This run uses the IHP SG13G2 PDK with a modified .lib file. The gates' delay, capacitance and power values were changed, so the results differ from those of the original IHP SG13G2. The other PDK files (.lef, .gds, wire RC) are unchanged.

`config.mk`:
```
export PLATFORM = ihp-sg13g2
export DESIGN_NAME = seq_det_prog
export DESIGN_NICKNAME = d
export VERILOG_FILES = /design/src/rtl/seq_det_prog.sv
export SDC_FILE = /design/constraint.sdc
export NUM_CORES = 1
export LEC_CHECK = 0
export BUFFER_PORTS_ARGS = -buffer_cell sg13g2_buf_2
export CAP_MARGIN = 20
export CORE_ASPECT_RATIO = 1.4
export CORE_MARGIN = 24
export CORE_UTILIZATION = 45
export CTS_CLUSTER_DIAMETER = 40
export DETAILED_ROUTE_END_ITERATION = 8
export LIB_FILES = /design/modified/sg13g2_stdcell_typ_1p20V_25C.lib
export PLACE_DENSITY = 0.67
export SYNTH_ARGS = -nofsm -noshare
export SYNTH_HDL_FRONTEND = slang
export SYNTH_SLANG_ARGS = --single-unit
```
`constraint.sdc`:
```
create_clock -name clk -period 4.1 [get_ports clk]
set_input_delay 0.205 -clock clk [delete_from_list [all_inputs] [get_ports clk]]
set_output_delay 0.205 -clock clk [all_outputs]
set_load 0.03 [all_outputs]
```
`src/rtl/seq_det_prog.sv`:
```
// seq_det_prog: run-time programmable serial pattern detector (shift/compare + fill counter).
// Optional match counter enabled by defining SEQ_DET_CNT_EN.
module seq_det_prog #(
   parameter int MAX_LEN = 16,
   parameter logic [MAX_LEN-1:0] DEF_PATTERN = MAX_LEN'('h12),
   parameter int DEF_LEN = 5,
   parameter bit DEF_OVERLAP = 1'b1,
   parameter int CNT_W = 16,
   localparam int LW = $clog2(MAX_LEN+1)
) (
   input  logic               clk,
   input  logic               rst,
   input  logic               seq_data,
   input  logic               seq_valid,
   input  logic               cfg_load,
   input  logic [MAX_LEN-1:0] cfg_pattern,
   input  logic [LW-1:0]      cfg_len,
   input  logic               cfg_overlap,
   input  logic               cnt_clr,
   output logic               seq_det,
   output logic [CNT_W-1:0]   match_cnt
);
   logic [MAX_LEN-1:0] pattern, hist, cand, mask;
   logic [LW-1:0]      len, fill, new_len;
   logic [LW:0]        fill_p1;
   logic               overlap, match;
   logic [1:0]         unused_bits;

   // cand is the history including the incoming bit; len = MAX_LEN shifts the mask to all ones
   always_comb begin
      cand    = {hist[MAX_LEN-2:0], seq_data};
      mask    = ~({MAX_LEN{1'b1}} << len);
      fill_p1 = {1'b0, fill} + (LW+1)'(1);
      new_len = (cfg_len > LW'(MAX_LEN)) ? LW'(MAX_LEN) : cfg_len;
      match   = seq_valid && !cfg_load && (len != '0) && (fill_p1 >= {1'b0, len})
                && (((cand ^ pattern) & mask) == '0);
   end

   always_ff @(posedge clk or posedge rst) begin
      if (rst) begin
         pattern <= DEF_PATTERN;
         len     <= LW'(DEF_LEN);
         overlap <= DEF_OVERLAP;
         hist    <= '0;
         fill    <= '0;
         seq_det <= 1'b0;
      end else if (cfg_load) begin
         pattern <= cfg_pattern;
         len     <= new_len;
         overlap <= cfg_overlap;
         hist    <= '0;
         fill    <= '0;
         seq_det <= 1'b0;
      end else begin
         seq_det <= match;
         if (seq_valid) begin
            hist <= cand;
            fill <= (match && !overlap) ? '0 : (fill == len) ? fill : fill_p1[LW-1:0];
         end
      end
   end

`ifdef SEQ_DET_CNT_EN
   logic [CNT_W-1:0] cnt;
   always_ff @(posedge clk or posedge rst) begin
      if (rst) cnt <= '0;
      else if (cnt_clr) cnt <= '0;
      else if (match && cnt != '1) cnt <= cnt + CNT_W'(1);
   end
   assign match_cnt   = cnt;
   assign unused_bits = {1'b0, hist[MAX_LEN-1]};
`else
   assign match_cnt   = '0;
   assign unused_bits = {cnt_clr, hist[MAX_LEN-1]};
`endif
endmodule

```
`ihp-sg13g2_excerpts/config.mk`:
```
# Excerpt of ihp-sg13g2/config.mk
# The design's config.mk overrides what is set with ?=.
export DONT_USE_CELLS += \
sg13g2_lgcp_1 \
sg13g2_sighold \
sg13g2_slgcp_1 \
sg13g2_dfrbp_2
export MIN_ROUTING_LAYER    ?= Metal2
export MAX_ROUTING_LAYER    ?= Metal5
```
`ihp-sg13g2_excerpts/tech.lef`:
```
# Excerpt of ihp-sg13g2/lef/sg13g2_tech.lef
LAYER Metal2
  TYPE ROUTING ;
  DIRECTION VERTICAL ;
  PITCH 0.48 ;
  WIDTH 0.20 ;
END Metal2
LAYER Metal3
  TYPE ROUTING ;
  DIRECTION HORIZONTAL ;
  PITCH 0.42 ;
  WIDTH 0.20 ;
END Metal3
LAYER Metal4
  TYPE ROUTING ;
  DIRECTION VERTICAL ;
  PITCH 0.48 ;
  WIDTH 0.20 ;
END Metal4
LAYER Metal5
  TYPE ROUTING ;
  DIRECTION HORIZONTAL ;
  PITCH 0.42 ;
  WIDTH 0.20 ;
END Metal5
# Excerpt of ihp-sg13g2/lef/sg13g2_stdcell.lef
SITE CoreSite
  CLASS CORE ;
  SIZE 0.48 BY 3.78 ;
END CoreSite
```
`ihp-sg13g2_excerpts/setRC.tcl`:
```
# Excerpt of ihp-sg13g2/setRC.tcl
# kohm/um and pF/um, for estimates until the routed wires are extracted.
set_layer_rc -layer Metal2 -resistance 2.53519E-03 -capacitance 1.69121E-04
set_layer_rc -layer Metal3 -resistance 1.54329E-03 -capacitance 1.82832E-04
set_layer_rc -layer Metal4 -resistance 6.31424E-04 -capacitance 1.66454E-04
set_layer_rc -layer Metal5 -resistance 6.84051E-04 -capacitance 8.57431E-05
set_wire_rc -signal -resistance 2.07259E-03 -capacitance 1.73072E-04
set_wire_rc -clock -resistance 2.48603E-03 -capacitance 1.44812E-04
```
`ihp-sg13g2_excerpts/modified/cells.lib`:
```
/* modified .lib (not the original values) */
/* An excerpt, not the whole library; the values are the modified ones that the flow read. Cells:
   for some kinds of gate, the type with the most total area after synthesis of the first run. It
   also covers part of the worst setup path after synthesis of the first run. Some of that path's
   arcs have their delay table, with only the index points near the path's slews and loads. Further
   tables are examples, with their first few index points only. Other cells, attributes and tables
   are omitted. */
/* /design/modified/sg13g2_stdcell_typ_1p20V_25C.lib (modified) */
library (sg13g2_stdcell_typ_1p20V_25C) {
  delay_model : table_lookup;
  capacitive_load_unit (1,pf);
  leakage_power_unit : "1pW";
  time_unit : "1ns";
  voltage_unit : "1V";
  input_threshold_pct_fall : 50;
  input_threshold_pct_rise : 50;
  nom_voltage : 1.2;
  output_threshold_pct_fall : 50;
  output_threshold_pct_rise : 50;
  slew_lower_threshold_pct_fall : 20;
  slew_lower_threshold_pct_rise : 20;
  slew_upper_threshold_pct_fall : 80;
  slew_upper_threshold_pct_rise : 80;
  power_lut_template (POWER_7x7ds1) {
    variable_1 : input_transition_time;
    variable_2 : total_output_net_capacitance;
  }
  lu_table_template (TIMING_DELAY_7x7ds1) {
    variable_1 : input_net_transition;
    variable_2 : total_output_net_capacitance;
  }
  power_lut_template (passive_POWER_7x1ds1) {
    variable_1 : input_transition_time;
  }
  cell (sg13g2_a21oi_1) {
    area : 9.072;
    cell_leakage_power : 98.4502;
    pin (Y) {
      direction : "output";
      function : "!((A1*A2)+B1)";
      max_capacitance : 0.3;
    }
    pin (A1) {
      direction : "input";
      capacitance : 0.00334545;
    }
    pin (A2) {
      direction : "input";
      capacitance : 0.00338493;
    }
    pin (B1) {
      direction : "input";
      capacitance : 0.0031949;
    }
  }
  cell (sg13g2_a21oi_2) {
    area : 14.5152;
    pin (Y) {
      direction : "output";
      function : "!((A1*A2)+B1)";
      max_capacitance : 0.6;
      timing () {
        related_pin : "A1";
        timing_sense : negative_unate;
        timing_type : combinational;
        cell_fall (TIMING_DELAY_7x7ds1) {
          index_1 ("0.0966, 0.174, 0.3294");
          index_2 ("0.001, 0.0468");
          values ( \
            "0.0643611, 0.177417", \
            "0.081472, 0.214614", \
            "0.104987, 0.273576" \
          );
        }
      }
    }
    pin (A1) {
      direction : "input";
      capacitance : 0.00645247;
    }
    pin (A2) {
      direction : "input";
      capacitance : 0.00674911;
    }
    pin (B1) {
      direction : "input";
      capacitance : 0.00626052;
    }
  }
  cell (sg13g2_and2_1) {
    area : 9.072;
    cell_leakage_power : 140.362;
    pin (X) {
      direction : "output";
      function : "(A*B)";
      max_capacitance : 0.3;
      timing () {
        related_pin : "A";
        timing_sense : positive_unate;
        timing_type : combinational;
        cell_rise (TIMING_DELAY_7x7ds1) {
          index_1 ("0.0186, 0.0966, 0.174");
          index_2 ("0.001, 0.0234");
          values ( \
            "0.0855238, 0.174256", \
            "0.127048, 0.217036", \
            "0.154298, 0.245352" \
          );
        }
      }
    }
    pin (A) {
      direction : "input";
      capacitance : 0.00305107;
    }
    pin (B) {
      direction : "input";
      capacitance : 0.00304334;
    }
  }
  cell (sg13g2_buf_1) {
    area : 7.2576;
    cell_leakage_power : 146.722;
    pin (X) {
      direction : "output";
      function : "A";
      max_capacitance : 0.3;
    }
    pin (A) {
      direction : "input";
      capacitance : 0.00323665;
    }
  }
  cell (sg13g2_buf_8) {
    area : 23.5872;
    pin (X) {
      direction : "output";
      function : "A";
      max_capacitance : 2.4;
      timing () {
        related_pin : "A";
        timing_sense : positive_unate;
        timing_type : combinational;
        cell_fall (TIMING_DELAY_7x7ds1) {
          index_1 ("0.0186, 0.0966");
          index_2 ("0.001, 0.1872");
          values ( \
            "0.107169, 0.218593", \
            "0.170337, 0.283817" \
          );
        }
      }
    }
    pin (A) {
      direction : "input";
      capacitance : 0.0122491;
    }
  }
  cell (sg13g2_dfrbpq_1) {
    area : 48.9888;
    cell_leakage_power : 490.095;
    pin (Q) {
      direction : "output";
      function : "IQ";
      max_capacitance : 0.3;
      timing () {
        related_pin : "CLK";
        timing_sense : non_unate;
        timing_type : rising_edge;
        cell_fall (TIMING_DELAY_7x7ds1) {
          index_1 ("0.0186, 0.0966, 0.174");
          index_2 ("0.001, 0.0234, 0.039");
          values ( \
            "0.149656, 0.202844, 0.236419", \
            "0.186137, 0.239447, 0.273155", \
            "0.210662, 0.263944, 0.297614" \
          );
        }
      }
    }
    pin (CLK) {
      direction : "input";
      capacitance : 0.00299125;
      internal_power () {
        rise_power (passive_POWER_7x1ds1) {
          index_1 ("0.0186, 0.0966, 0.174");
          values ( \
            "0.00706995, 0.00682272, 0.00683962" \
          );
        }
      }
    }
    pin (D) {
      direction : "input";
      capacitance : 0.00153319;
    }
    pin (RESET_B) {
      direction : "input";
      capacitance : 0.00549359;
    }
    ff (IQ,IQN) {
      clear : "RESET_B'";
      clocked_on : "CLK";
      next_state : "D";
    }
  }
  cell (sg13g2_inv_1) {
    area : 5.4432;
    cell_leakage_power : 48.5125;
    pin (Y) {
      direction : "output";
      function : "!(A)";
      max_capacitance : 0.3;
      timing () {
        related_pin : "A";
        timing_sense : negative_unate;
        timing_type : combinational;
        cell_rise (TIMING_DELAY_7x7ds1) {
          index_1 ("0.0186, 0.0966");
          index_2 ("0.001, 0.0234");
          values ( \
            "0.0252946, 0.104423", \
            "0.0489951, 0.156676" \
          );
        }
      }
    }
    pin (A) {
      direction : "input";
      capacitance : 0.00361299;
    }
  }
  cell (sg13g2_mux2_1) {
    area : 18.144;
    cell_leakage_power : 293.143;
    pin (X) {
      direction : "output";
      function : "(!S*A0)+(S*A1)";
      max_capacitance : 0.3;
      timing () {
        related_pin : "A0";
        timing_sense : positive_unate;
        timing_type : combinational;
        cell_rise (TIMING_DELAY_7x7ds1) {
          index_1 ("0.0186, 0.0966, 0.174");
          index_2 ("0.001, 0.0234, 0.039");
          values ( \
            "0.0824283, 0.156109, 0.202423", \
            "0.119481, 0.193509, 0.239924", \
            "0.144695, 0.219655, 0.266219" \
          );
        }
      }
      internal_power () {
        related_pin : "S";
        rise_power (POWER_7x7ds1) {
          index_1 ("0.0186, 0.0966");
          index_2 ("0.001, 0.0234, 0.039");
          values ( \
            "0.0061722, 0.00643101, 0.00644971", \
            "0.00611009, 0.00635578, 0.00639549" \
          );
        }
      }
    }
    pin (A0) {
      direction : "input";
      capacitance : 0.00342008;
    }
    pin (A1) {
      direction : "input";
      capacitance : 0.00354807;
    }
    pin (S) {
      direction : "input";
      capacitance : 0.00621188;
    }
  }
  cell (sg13g2_nand2b_1) {
    area : 9.072;
    cell_leakage_power : 154.342;
    pin (Y) {
      direction : "output";
      function : "!(!A_N*B)";
      max_capacitance : 0.3;
      internal_power () {
        related_pin : "B";
        rise_power (POWER_7x7ds1) {
          index_1 ("0.0186, 0.0966, 0.174");
          index_2 ("0.001, 0.0234");
          values ( \
            "0.00189448, 0.00203647", \
            "0.00176033, 0.00191415", \
            "0.00188124, 0.00185821" \
          );
        }
      }
    }
    pin (A_N) {
      direction : "input";
      capacitance : 0.00311663;
    }
    pin (B) {
      direction : "input";
      capacitance : 0.00420526;
    }
  }
  cell (sg13g2_nand4_1) {
    area : 10.8864;
    pin (Y) {
      direction : "output";
      function : "!(A*B*C*D)";
      max_capacitance : 0.3;
      timing () {
        related_pin : "A";
        timing_sense : negative_unate;
        timing_type : combinational;
        cell_fall (TIMING_DELAY_7x7ds1) {
          index_1 ("0.0966, 0.174");
          index_2 ("0.001, 0.0234");
          values ( \
            "0.101606, 0.328791", \
            "0.124078, 0.369349" \
          );
        }
      }
    }
    pin (A) {
      direction : "input";
      capacitance : 0.00399073;
    }
    pin (B) {
      direction : "input";
      capacitance : 0.00418437;
    }
    pin (C) {
      direction : "input";
      capacitance : 0.00421041;
    }
    pin (D) {
      direction : "input";
      capacitance : 0.00416908;
    }
  }
  cell (sg13g2_nor2_1) {
    area : 7.2576;
    cell_leakage_power : 87.0697;
    pin (Y) {
      direction : "output";
      function : "!(A+B)";
      max_capacitance : 0.3;
    }
    pin (A) {
      direction : "input";
      capacitance : 0.00434817;
    }
    pin (B) {
      direction : "input";
      capacitance : 0.00417426;
    }
  }
  cell (sg13g2_nor4_2) {
    area : 21.7728;
    pin (Y) {
      direction : "output";
      function : "!(A+B+C+D)";
      max_capacitance : 0.6;
      timing () {
        related_pin : "A";
        timing_sense : negative_unate;
        timing_type : combinational;
        cell_rise (TIMING_DELAY_7x7ds1) {
          index_1 ("0.174, 0.3294");
          index_2 ("0.001, 0.0468");
          values ( \
            "0.23917, 0.67338", \
            "0.274462, 0.726919" \
          );
        }
      }
    }
    pin (A) {
      direction : "input";
      capacitance : 0.0082352;
    }
    pin (B) {
      direction : "input";
      capacitance : 0.00817554;
    }
    pin (C) {
      direction : "input";
      capacitance : 0.00811105;
    }
    pin (D) {
      direction : "input";
      capacitance : 0.00791358;
    }
  }
  cell (sg13g2_o21ai_1) {
    area : 9.072;
    cell_leakage_power : 178.562;
    pin (Y) {
      direction : "output";
      function : "!((A1+A2)*B1)";
      max_capacitance : 0.3;
      timing () {
        related_pin : "A1";
        timing_sense : negative_unate;
        timing_type : combinational;
        cell_rise (TIMING_DELAY_7x7ds1) {
          index_1 ("0.0186, 0.0966");
          index_2 ("0.001, 0.0234");
          values ( \
            "0.0949149, 0.31755", \
            "0.135395, 0.363565" \
          );
        }
      }
    }
    pin (A1) {
      direction : "input";
      capacitance : 0.00401214;
    }
    pin (A2) {
      direction : "input";
      capacitance : 0.00397531;
    }
    pin (B1) {
      direction : "input";
      capacitance : 0.00381946;
    }
  }
  cell (sg13g2_or2_1) {
    area : 9.072;
    cell_leakage_power : 170.045;
    pin (X) {
      direction : "output";
      function : "(A+B)";
      max_capacitance : 0.3;
      timing () {
        related_pin : "A";
        timing_sense : positive_unate;
        timing_type : combinational;
        cell_rise (TIMING_DELAY_7x7ds1) {
          index_1 ("0.0186, 0.0966");
          index_2 ("0.001, 0.0234");
          values ( \
            "0.062567, 0.135799", \
            "0.103819, 0.177631" \
          );
        }
      }
    }
    pin (A) {
      direction : "input";
      capacitance : 0.00343156;
    }
    pin (B) {
      direction : "input";
      capacitance : 0.003193;
    }
  }
  cell (sg13g2_tielo) {
    area : 7.2576;
    cell_leakage_power : 44.543;
    pin (L_LO) {
      direction : "output";
      function : "0";
    }
  }
  cell (sg13g2_xnor2_1) {
    area : 14.5152;
    cell_leakage_power : 229.825;
    pin (Y) {
      direction : "output";
      function : "!(A^B)";
      max_capacitance : 0.3;
      timing () {
        related_pin : "A";
        timing_sense : non_unate;
        timing_type : combinational;
        cell_rise (TIMING_DELAY_7x7ds1) {
          index_1 ("0.0186, 0.0966, 0.174");
          index_2 ("0.001, 0.0234, 0.039");
          values ( \
            "0.0565719, 0.193872, 0.287401", \
            "0.0852153, 0.227326, 0.321234", \
            "0.103009, 0.256222, 0.350941" \
          );
        }
      }
    }
    pin (A) {
      direction : "input";
      capacitance : 0.00657749;
    }
    pin (B) {
      direction : "input";
      capacitance : 0.00595332;
    }
  }
}
```
Results with the modified .lib:
### Cells and area after synthesis of the first run, for the excerpt's cell types

Cells by type:

| cell type | number | area (um2) |
|---|---|---|
| dfrbpq_1 | 43 | 2,106.5 |
| mux2_1 | 14 | 254.0 |
| nand2b_1 | 24 | 217.7 |
| a21oi_1 | 20 | 181.4 |
| buf_1 | 23 | 166.9 |
| xnor2_1 | 11 | 159.7 |
| o21ai_1 | 11 | 99.8 |
| buf_8 | 4 | 94.3 |
| nor2_1 | 11 | 79.8 |
| inv_1 | 9 | 49.0 |
| nor4_2 | 2 | 43.5 |
| and2_1 | 4 | 36.3 |
| or2_1 | 4 | 36.3 |
| nand4_1 | 2 | 21.8 |
| a21oi_2 | 1 | 14.5 |
| tielo | 1 | 7.3 |
| types not in the excerpt (16) | 71 | 740.1 |
| all cells | 255 | 4,309.0 |

### Cell delays on the worst setup path before layout of the first run

No wires, ideal clock.

| start of the path | value |
|---|---|
| path kind | register to register |
| clock arrival at the launching flip-flop | 0.0000 ns |

Arc by arc:

| cell type | pins | transitions | slew at the input (ns) | fanout | output load (pF) | arc delay (ns) |
|---|---|---|---|---|---|---|
| dfrbpq_1 | CLK->Q | rise->fall | 0.0000 | 3 | 0.0182 | 0.1818 |
| buf_8 | A->X | fall->fall | 0.0619 | 10 | 0.0411 | 0.1665 |
| nor2_2 | B->Y | fall->rise | 0.0546 | 4 | 0.0166 | 0.1441 |
| a21oi_2 | A1->Y | rise->fall | 0.1404 | 1 | 0.0081 | 0.0932 |
| nor4_2 | C->Y | fall->rise | 0.0638 | 1 | 0.0040 | 0.1927 |
| nand4_1 | A->Y | rise->fall | 0.1589 | 2 | 0.0126 | 0.2454 |
| nor4_2 | A->Y | fall->rise | 0.2278 | 5 | 0.0214 | 0.4475 |
| nor4_1 | B->Y | rise->fall | 0.3819 | 1 | 0.0015 | 0.1844 |

| at the end point | value |
|---|---|
| arrival time | 1.6556 ns |
| data required time | 3.9473 ns |
| path slack | 2.2917 ns |

Results with the modified .lib:
==> out/metrics.csv, run 1 <==
metric,value,unit
Starting Density,47.61,%
Max Cap Viol,0,
chip height,163.8,um
largest net degree at the start of global routing,9,
HPWL Detailed,6.186,mm
Sw Share,26.99,%
post-CTS resize count,0,
Register-to-Register Path Depth,7,
crit path kind,reg -> reg,
Metal2 usage in global routing,15.99,%
final WL,8.124,mm
Slew HR,79.27,%
post-CTS setup buffer count,0,
clock sink total,43,
Final Cycle Share,59.10,%
row cnt,29,
initial antenna violation count,0,
CP Capture Type,flip-flop,
Yosys cell types,32,
cell count after synthesis,255,
vias in the first global route,1885,
syn_area_per_cell,16.90,um^2
"commonest non-fill, non-tap cell in the layout",dfrbpq_1,
Leakage,234.8,nW
combinational fraction of design power,16.3,%
Hold Path End,hist[6],
CORE AREA,0.009050,mm^2
final setup TNS,0,ns
synthesized flop and latch total,43,
leading register cell type out of synthesis,dfrbpq_1,
first-pass GRT wire length,12.59,mm
largest family of logic cells by synthesized area,simple AND/OR/NAND/NOR gates,
RD Place Congestion,0.4834,
Max Buffers Root-to-Sink,2,
Clk pwr share,26.6,%
Period minus WS final,2.423,ns
CP max FO,7,
post-route ant nets,0,
RSZ-0062 raised after global routing,false,
HP Start,cfg_load,
Hold Path Class,in -> reg,
status,finished clean,
grt Metal4 use,0,%
Final setup viols,0,
Placed Area,0.004541,mm^2
Simple-Gate Fraction of Synth Area,20.21,%
final hold vios,0,
worst skew pair latency,0.46,ns
initial drt markers,100,
reg-to-reg startpoint,len[4],
Synth warnings,1,
top-level I/O count,45,
Via density,5.745,
DRC,0,
NetSw,0.0001839,W
ANT cells,0,
Worst Path Required,4.41,ns
"Seq/Total Area, Yosys",48.89,%
Peak VDD IR,1.188,mV
GRT Total Usage,5.389,%
total number of vias,1867,
Metal3 Use GR,6.800,%
max-fanout violation count,0,
RR Endpoint,fill[1],
PwrDens,134.5,mW/mm^2
Least-Margin Pin Slew,0.5198,ns
Achievable Freq,412.7,MHz
xor-xnor portion of the synthesized cell area,7.411,%
total gr overflow,0,
clock-pin slew on the worst setup and hold paths,0.08,ns
Sequential Power Share,57.1,%
synthesized area,0.004309,mm^2
"Arr. time, crit path",2.73,ns
Num CTS Buffers,9,
Pre-antenna DRT Iters,4,
Internal,0.0004972,W
cell area after layout,0.005068,mm^2
mux cell area share after synthesis,5.895,%
share of cells above drive strength 1,13.23,%
clock skew,0.005867,ns
Tap Count,0,
DR WL/cell,25.00,um
Worst Setup Start Kind,flip-flop,
Hold Crit Depth,2,
Die X,130.7,um
"commonest cells after routing, fill and taps aside","dfrbpq_1, buf_2, nand2b_1",
compound-gate portion of the synthesized area,10.06,%
CTS root buf,buf_4,
H-Tree Depth,3,
most crowded layer after global routing,Metal2,
CTS tree,built,
filler instances,504,
Die Area,0.02141,mm^2
Port Buffer Count,27,
Layout Nets,350,
Final Max Slew Viols,0,
r2r setup slk,1.68,ns
area grow syn2layout,17.60,%
-- metal layers --
layer   share of wire (%)  wire [um]
Metal2                 59       4815
Metal3                 37       3004
Metal4                3.6        293
Metal5               0.15         12
-- critical path, cell delays in order (launching register included) --
cell,delay (ns)
dfrbpq_1,0.27
buf_1,0.29
nor2_2,0.26
a21oi_2,0.11
nor4_2,0.22
nand4_1,0.32
nor4_2,0.58
nor4_1,0.22
-- repair_timing --
action,in CTS,in global routing
hold buffers,22,0
hold endpoints to repair,22,0
setup endpoints to repair,0,0
-- stage by stage --
| step | instances | setup slack (ns) | utilization, % | power (W) | hold slack [ns] |
|---|---|---|---|---|---|
| 2_1_floorplan | 270 | 2.292 | - | 0.0004746 | 0.2786 |
| 3_3_place_gp | 289 | 1.758 | 50.18 | 0.0004949 | 0.3219 |
| 4_1_cts | 325 | 1.711 | 55.99 | 0.0006847 | 0.03803 |
| 3_5_place_dp | 289 | 1.742 | 50.18 | 0.0004958 | 0.3252 |
| 6_report | 325 | 1.677 | 55.99 | 0.0006814 | 0.04710 |
| 5_1_grt | 325 | 1.518 | 55.99 | 0.0007163 | 0.01810 |
-- worst max-delay path by stage --
| stage | cells past startpoint | startpoint | end | slack (ns) |
|---|---|---|---|---|
| after floorplan | 7 | len[4] | fill[1] | 2.29 |
| after global placement | 7 | len[2] | fill[1] | 1.76 |
| after detailed placement | 7 | len[2] | fill[1] | 1.74 |
| after CTS | 7 | len[2] | fill[1] | 1.71 |
| after global routing | 7 | len[4] | fill[1] | 1.52 |
| final | 7 | len[4] | fill[1] | 1.68 |
-- kinds of logic after synthesis --
logic type / after synthesis
DFF: 43
AOI/OAI and AO/OA: 43
buffers and inverters: 37
xor gates and xnor gates: 22
and+or+nand+nor: 95
muxes: 14
other: 1
-- state kept, by name, summed over array words and instances, names as in the netlist --
register,cells
fill,5
seq_det,1
hist,15
overlap,1
pattern,16
len,5
-- final cells by class --
cell class                      count  area, um^2  share of cell area (%)
Clock buffer                       14       166.9                   3.294
Inverter                           10       56.25                   1.110
Multi-Input combinational cell    174        1878                   37.06
Sequential cell                    43        2107                   41.57
Tie cell                           16       116.1                   2.291
Timing Repair Buffer               68       743.9                   14.68
-- synth_stat cells (3+ instances only) --
library cell   n  area share (%)
dfrbpq_1      43              49
nand2b_1      24             5.1
buf_1         23             3.9
a21oi_1       20             4.2
nand2_1       19             3.2
mux2_1        14             5.9
nor2_1        11             1.9
o21ai_1       11             2.3
xnor2_1       11             3.7
xor2_1        11             3.7
inv_1          9             1.1
nor2b_1        8             1.7
nor3_1         6             1.3
a22oi_1        5             1.3
a221oi_1       4             1.3
and2_1         4            0.84
buf_8          4             2.2
nor4_1         4             1.0
or2_1          4            0.84
nand3_1        3            0.63
-- power by group through the flow --
| stage | logic (W) | registers [W] | clock network, W |
|---|---|---|---|
| finish | 0.000111 | 0.000389 | 0.000181 |
| global route | 0.000122 | 0.000391 | 0.000204 |
| CTS | 0.000110 | 0.000389 | 0.000185 |
| detailed placement | 0.0000983 | 0.000398 | 0 |
| global placement | 0.0000976 | 0.000397 | 0 |
| floorplan | 0.0000835 | 0.000391 | 0 |
No activity file was read; power rests on OpenSTA's default activity.
==> inputs of run 2 (changes only) <==
--- a/config.mk
+++ b/config.mk
@@ -5,6 +5,7 @@
 export SDC_FILE = /design/constraint.sdc
 export NUM_CORES = 1
 export LEC_CHECK = 0
+export ABC_AREA = 1
 export BUFFER_PORTS_ARGS = -buffer_cell sg13g2_buf_2
 export CAP_MARGIN = 20
 export CORE_ASPECT_RATIO = 1.4
@@ -13,7 +14,7 @@
 export CTS_CLUSTER_DIAMETER = 40
 export DETAILED_ROUTE_END_ITERATION = 8
 export LIB_FILES = /design/modified/sg13g2_stdcell_typ_1p20V_25C.lib
-export PLACE_DENSITY = 0.67
+export PLACE_DENSITY = 0.7
 export SYNTH_ARGS = -nofsm -noshare
 export SYNTH_HDL_FRONTEND = slang
 export SYNTH_SLANG_ARGS = --single-unit
==> constraint.sdc (replaced) <==
create_clock -name clk -period 2 [get_ports clk]
set_input_delay 0.1 -clock clk [delete_from_list [all_inputs] [get_ports clk]]
set_output_delay 0.1 -clock clk [all_outputs]
set_load 0.03 [all_outputs]
Results with the modified .lib:
==> run 2 against run 1 <==
Against the previous run:
- die area shrank 0.62%
- worst hold slack improved by 0.014 ns
- sequential share of layout area fell by 0.80 points
- design area is 2.1% higher
- global-route usage is essentially flat
- largest power group unchanged
- critical endpoint is now fill[2]
- maximum frequency increased by 32%
- first-iteration DRC count up 15%
- clock skew decreased by 0.0027 ns
==> out/metrics.csv, run 2 <==
metric,value,unit,change
wire length on Metal4,381,um,was 293 um
Tap Count,0,,unchanged
Synth warnings,1,,unchanged
first-pass GRT wire length,12.85,mm,was 12.59 mm
total number of vias,1946,,was 1867
share of cells above drive strength 1,14.89,%,was 13.23%
Die X,130.3,um,was 130.7 um
synthesized area,0.004269,mm^2,was 0.004309 mm^2
Final Max Slew Viols,0,,unchanged
Yosys cell types,26,,was 32
Slew HR,81.89,%,was 79.27%
synthesized flop and latch total,43,,unchanged
filler instances,507,,was 504
Leakage,229.5,nW,was 234.8 nW
Final Util,57.53,%,was 55.99%
Port Buffer Count,27,,unchanged
Period minus WS final,1.833,ns,was 2.423 ns
Hold Crit Depth,4,,was 2
syn_area_per_cell,15.58,um^2,was 16.90 um^2
Starting Density,47.45,%,was 47.61%
"Arr. time, crit path",2.17,ns,was 2.73 ns
Final setup viols,0,,unchanged
Register-to-Register Path Depth,12,,was 7
Max Cap Viol,0,,unchanged
final hold vios,0,,unchanged
CP peak stage delay,0.22,ns,was 0.58 ns
Via density,5.466,,was 5.745
Finished Layout Cells,356,,was 325
Layout Nets,381,,was 350
CORE AREA,0.008998,mm^2,was 0.009050 mm^2
initial antenna violation count,0,,unchanged
Max Buffers Root-to-Sink,2,,unchanged
Pre-antenna DRT Iters,4,,unchanged
CTS root buf,buf_4,,unchanged
crit path kind,reg -> reg,,unchanged
Peak VDD IR,3.012,mV,was 1.188 mV
Metal3 WL post-DR,3.107,mm,was 3.004 mm
GRT Total Usage,5.371,%,was 5.389%
Crit-path slowest cell,dfrbpq_2,,was nor4_2
H-Tree Depth,3,,unchanged
"commonest cells after routing, fill and taps aside","nand2_1, dfrbpq_1, a21oi_1",,"was dfrbpq_1, buf_2, nand2b_1"
top sig layer,Metal4,,was Metal5
row cnt,29,,unchanged
pre-CTS WS,0.1460,ns,was 1.742 ns
chip height,163.3,um,was 163.8 um
"Seq/Total Area, Yosys",49.34,%,was 48.89%
Final Cycle Share,91.66,%,was 59.10%
leading register cell type out of synthesis,dfrbpq_1,,unchanged
total gr overflow,0,,unchanged
max-fanout violation count,0,,unchanged
clock-pin slew on the worst setup and hold paths,0.08,ns,about the same
HPWL Detailed,6.230,mm,was 6.186 mm
vias in the first global route,2037,,was 1885
worst skew pair latency,0.45,ns,was 0.46 ns
ANT cells,0,,unchanged
PwrDens,290.2,mW/mm^2,was 134.5 mW/mm^2
cell chain of the critical path,"nor2_2, nand2_2, inv_2, nand2_1, nand2_1, nand3_1, nor2b_1, nand3_1, a21oi_2, a21oi_2, a21oi_2, a21oi_1",,"was buf_1, nor2_2, a21oi_2, nor4_2, nand4_1, nor4_2, nor4_1"
CP max FO,5,,was 7
"area leader, netlist",dfrbpq_1,,unchanged
CTS tree,built,,unchanged
share of the synthesized area in the top cell type,49.34,%,was 48.89%
RSZ-0062 raised after global routing,false,,unchanged
DR WL/cell,23.09,um,was 25.00 um
status,finished clean,,unchanged
"most used cell, CP",a21oi_2,,was nor4_2
Die Area,0.02127,mm^2,was 0.02141 mm^2
clock sink total,43,,unchanged
initial drt markers,115,,was 100
Num CTS Buffers,9,,unchanged
post-route setup slack,0.1667,ns,was 1.677 ns
cell count after synthesis,274,,was 255
"top cells by count, synth","nand2_1, dfrbpq_1, a21oi_1, inv_1, o21ai_1",,"was dfrbpq_1, nand2b_1, buf_1, a21oi_1, nand2_1"
placed insts,313,,was 289
cell area after layout,0.005176,mm^2,was 0.005068 mm^2
"Most flops, register",pattern,,unchanged
"commonest non-fill, non-tap cell in the layout",nand2_1,,was dfrbpq_1
Placed Area,0.004563,mm^2,was 0.004541 mm^2
max reg flops,16,,unchanged
largest net degree at the start of global routing,9,,unchanged
Largest regs,"pattern x16, hist x15",,unchanged
most common cell in the netlist,nand2_1,,was dfrbpq_1
Worst Setup Start Kind,flip-flop,,unchanged
post-route ant nets,0,,unchanged
Metal2 wire length,4.731,mm,was 4.815 mm
Least-Margin Pin Slew,0.4541,ns,was 0.5198 ns
final WL,8.220,mm,was 8.124 mm
area grow syn2layout,21.25,%,was 17.60%
Hold Path Class,in -> reg,,unchanged
CP Capture Type,flip-flop,,unchanged
Achievable Freq,545.5,MHz,was 412.7 MHz
RD Place Congestion,0.4760,,was 0.4834
largest cells by area after synthesis,"dfrbpq_1, nand2_1, a21oi_1, mux2_1, o21ai_1",,"was dfrbpq_1, mux2_1, nand2b_1, a21oi_1, buf_1"
clock skew,0.003157,ns,was 0.005867 ns
top-level I/O count,45,,unchanged
Worst Path Required,2.34,ns,was 4.41 ns
DRC,0,,unchanged
final setup TNS,0,ns,unchanged
==> run 2: cell types whose count changed in the layout (fill, tap and decap cells not counted), moves of 5 or more <==
cell | previous run | this run
inv_1 | 9 | 30
nor3_1 | 6 | 1
nand2b_1 | 24 | 6
a21oi_1 | 20 | 32
nor2_1 | 11 | 5
nand2_1 | 19 | 51
nand3_1 | 3 | 9
nor2b_1 | 8 | 2
o21ai_1 | 11 | 20
==> run 2: kinds of logic (layout without fill, tap and decap cells) <==
logic type                after synthesis  in the layout  synth area share (%)
and+or+nand+nor                        84             84                 15.81
buffers and inverters                  54            121                 9.308
other                                   1             16                0.1700
DFF                                    43             43                 49.34
xor gates and xnor gates               19             19                 6.460
AOI/OAI and AO/OA                      60             60                 13.38
muxes                                  13             13                 5.525
==> run 2: final timing paths <==
| check | slack [ns] | start | end |
|---|---|---|---|
| worst max-delay path | 0.17 | len[3] | fill[2] |
| worst min-delay path | 0.06 | cfg_len[4] | len[4] |
| worst max register to register | 0.17 | len[3] | fill[2] |
| worst min register to register | 0.33 | fill[4] | fill[4] |
| max in group asynchronous | 1.32 | rst | len[0] |
| min in group asynchronous | 0.11 | rst | hist[11] |
==> run 2: timing repair <==
| action | CTS | global route |
|---|---|---|
| hold endpoints to repair | 23 | 0 |
| setup buffers | 0 | 4 |
| hold buffers | 25 | 0 |
| resized for setup | 0 | 4 |
| setup endpoints to repair | 0 | 5 |
==> run 2: area by class of cell <==
| cell class | instances | area, um^2 | share of cell area, % |
|---|---|---|---|
| sequential | 43 | 2110 | 40.76 |
| multi-input combinational | 176 | 1762 | 34.03 |
| timing repair buffer | 73 | 807.4 | 15.60 |
| inverter | 34 | 214.1 | 4.136 |
| clock buffer | 14 | 166.9 | 3.225 |
| tie | 16 | 116.1 | 2.243 |
==> run 2: layer usage <==
metal / global-route usage, % / vias to the layer above
Metal1: - / 1058
Metal2: 14.99 / 836
Metal3: 7.473 / 52
Metal4: 0.02192 / 0
Metal5: 0 / -
==> run 2: stage by stage <==
step / hold slack [ns] / power, W
6_report: 0.06090 / 0.001502
5_1_grt: 0.04565 / 0.001586
4_1_cts: 0.03099 / 0.001503
3_5_place_dp: 0.2836 / 0.001112
3_3_place_gp: 0.2841 / 0.001108
2_1_floorplan: 0.1736 / 0.001046
==> run 2: worst max-delay path: cells and delay by family (launching register included) <==
kind                   cells  cell delay (ns)
AO/OA/AOI/OAI              4             0.50
buffers and inverters      1             0.08
flip-flops                 1             0.22
AND/OR/NAND/NOR            7             0.93
==> run 2: report_power, final <==
part / total, W / switching, W / internal [W]
clock network: 0.000368 / 0.000211 / 0.000157
registers: 0.000828 / 0.0000501 / 0.000777
logic: 0.000306 / 0.000185 / 0.000121
total: 0.00150 / 0.000446 / 0.00106
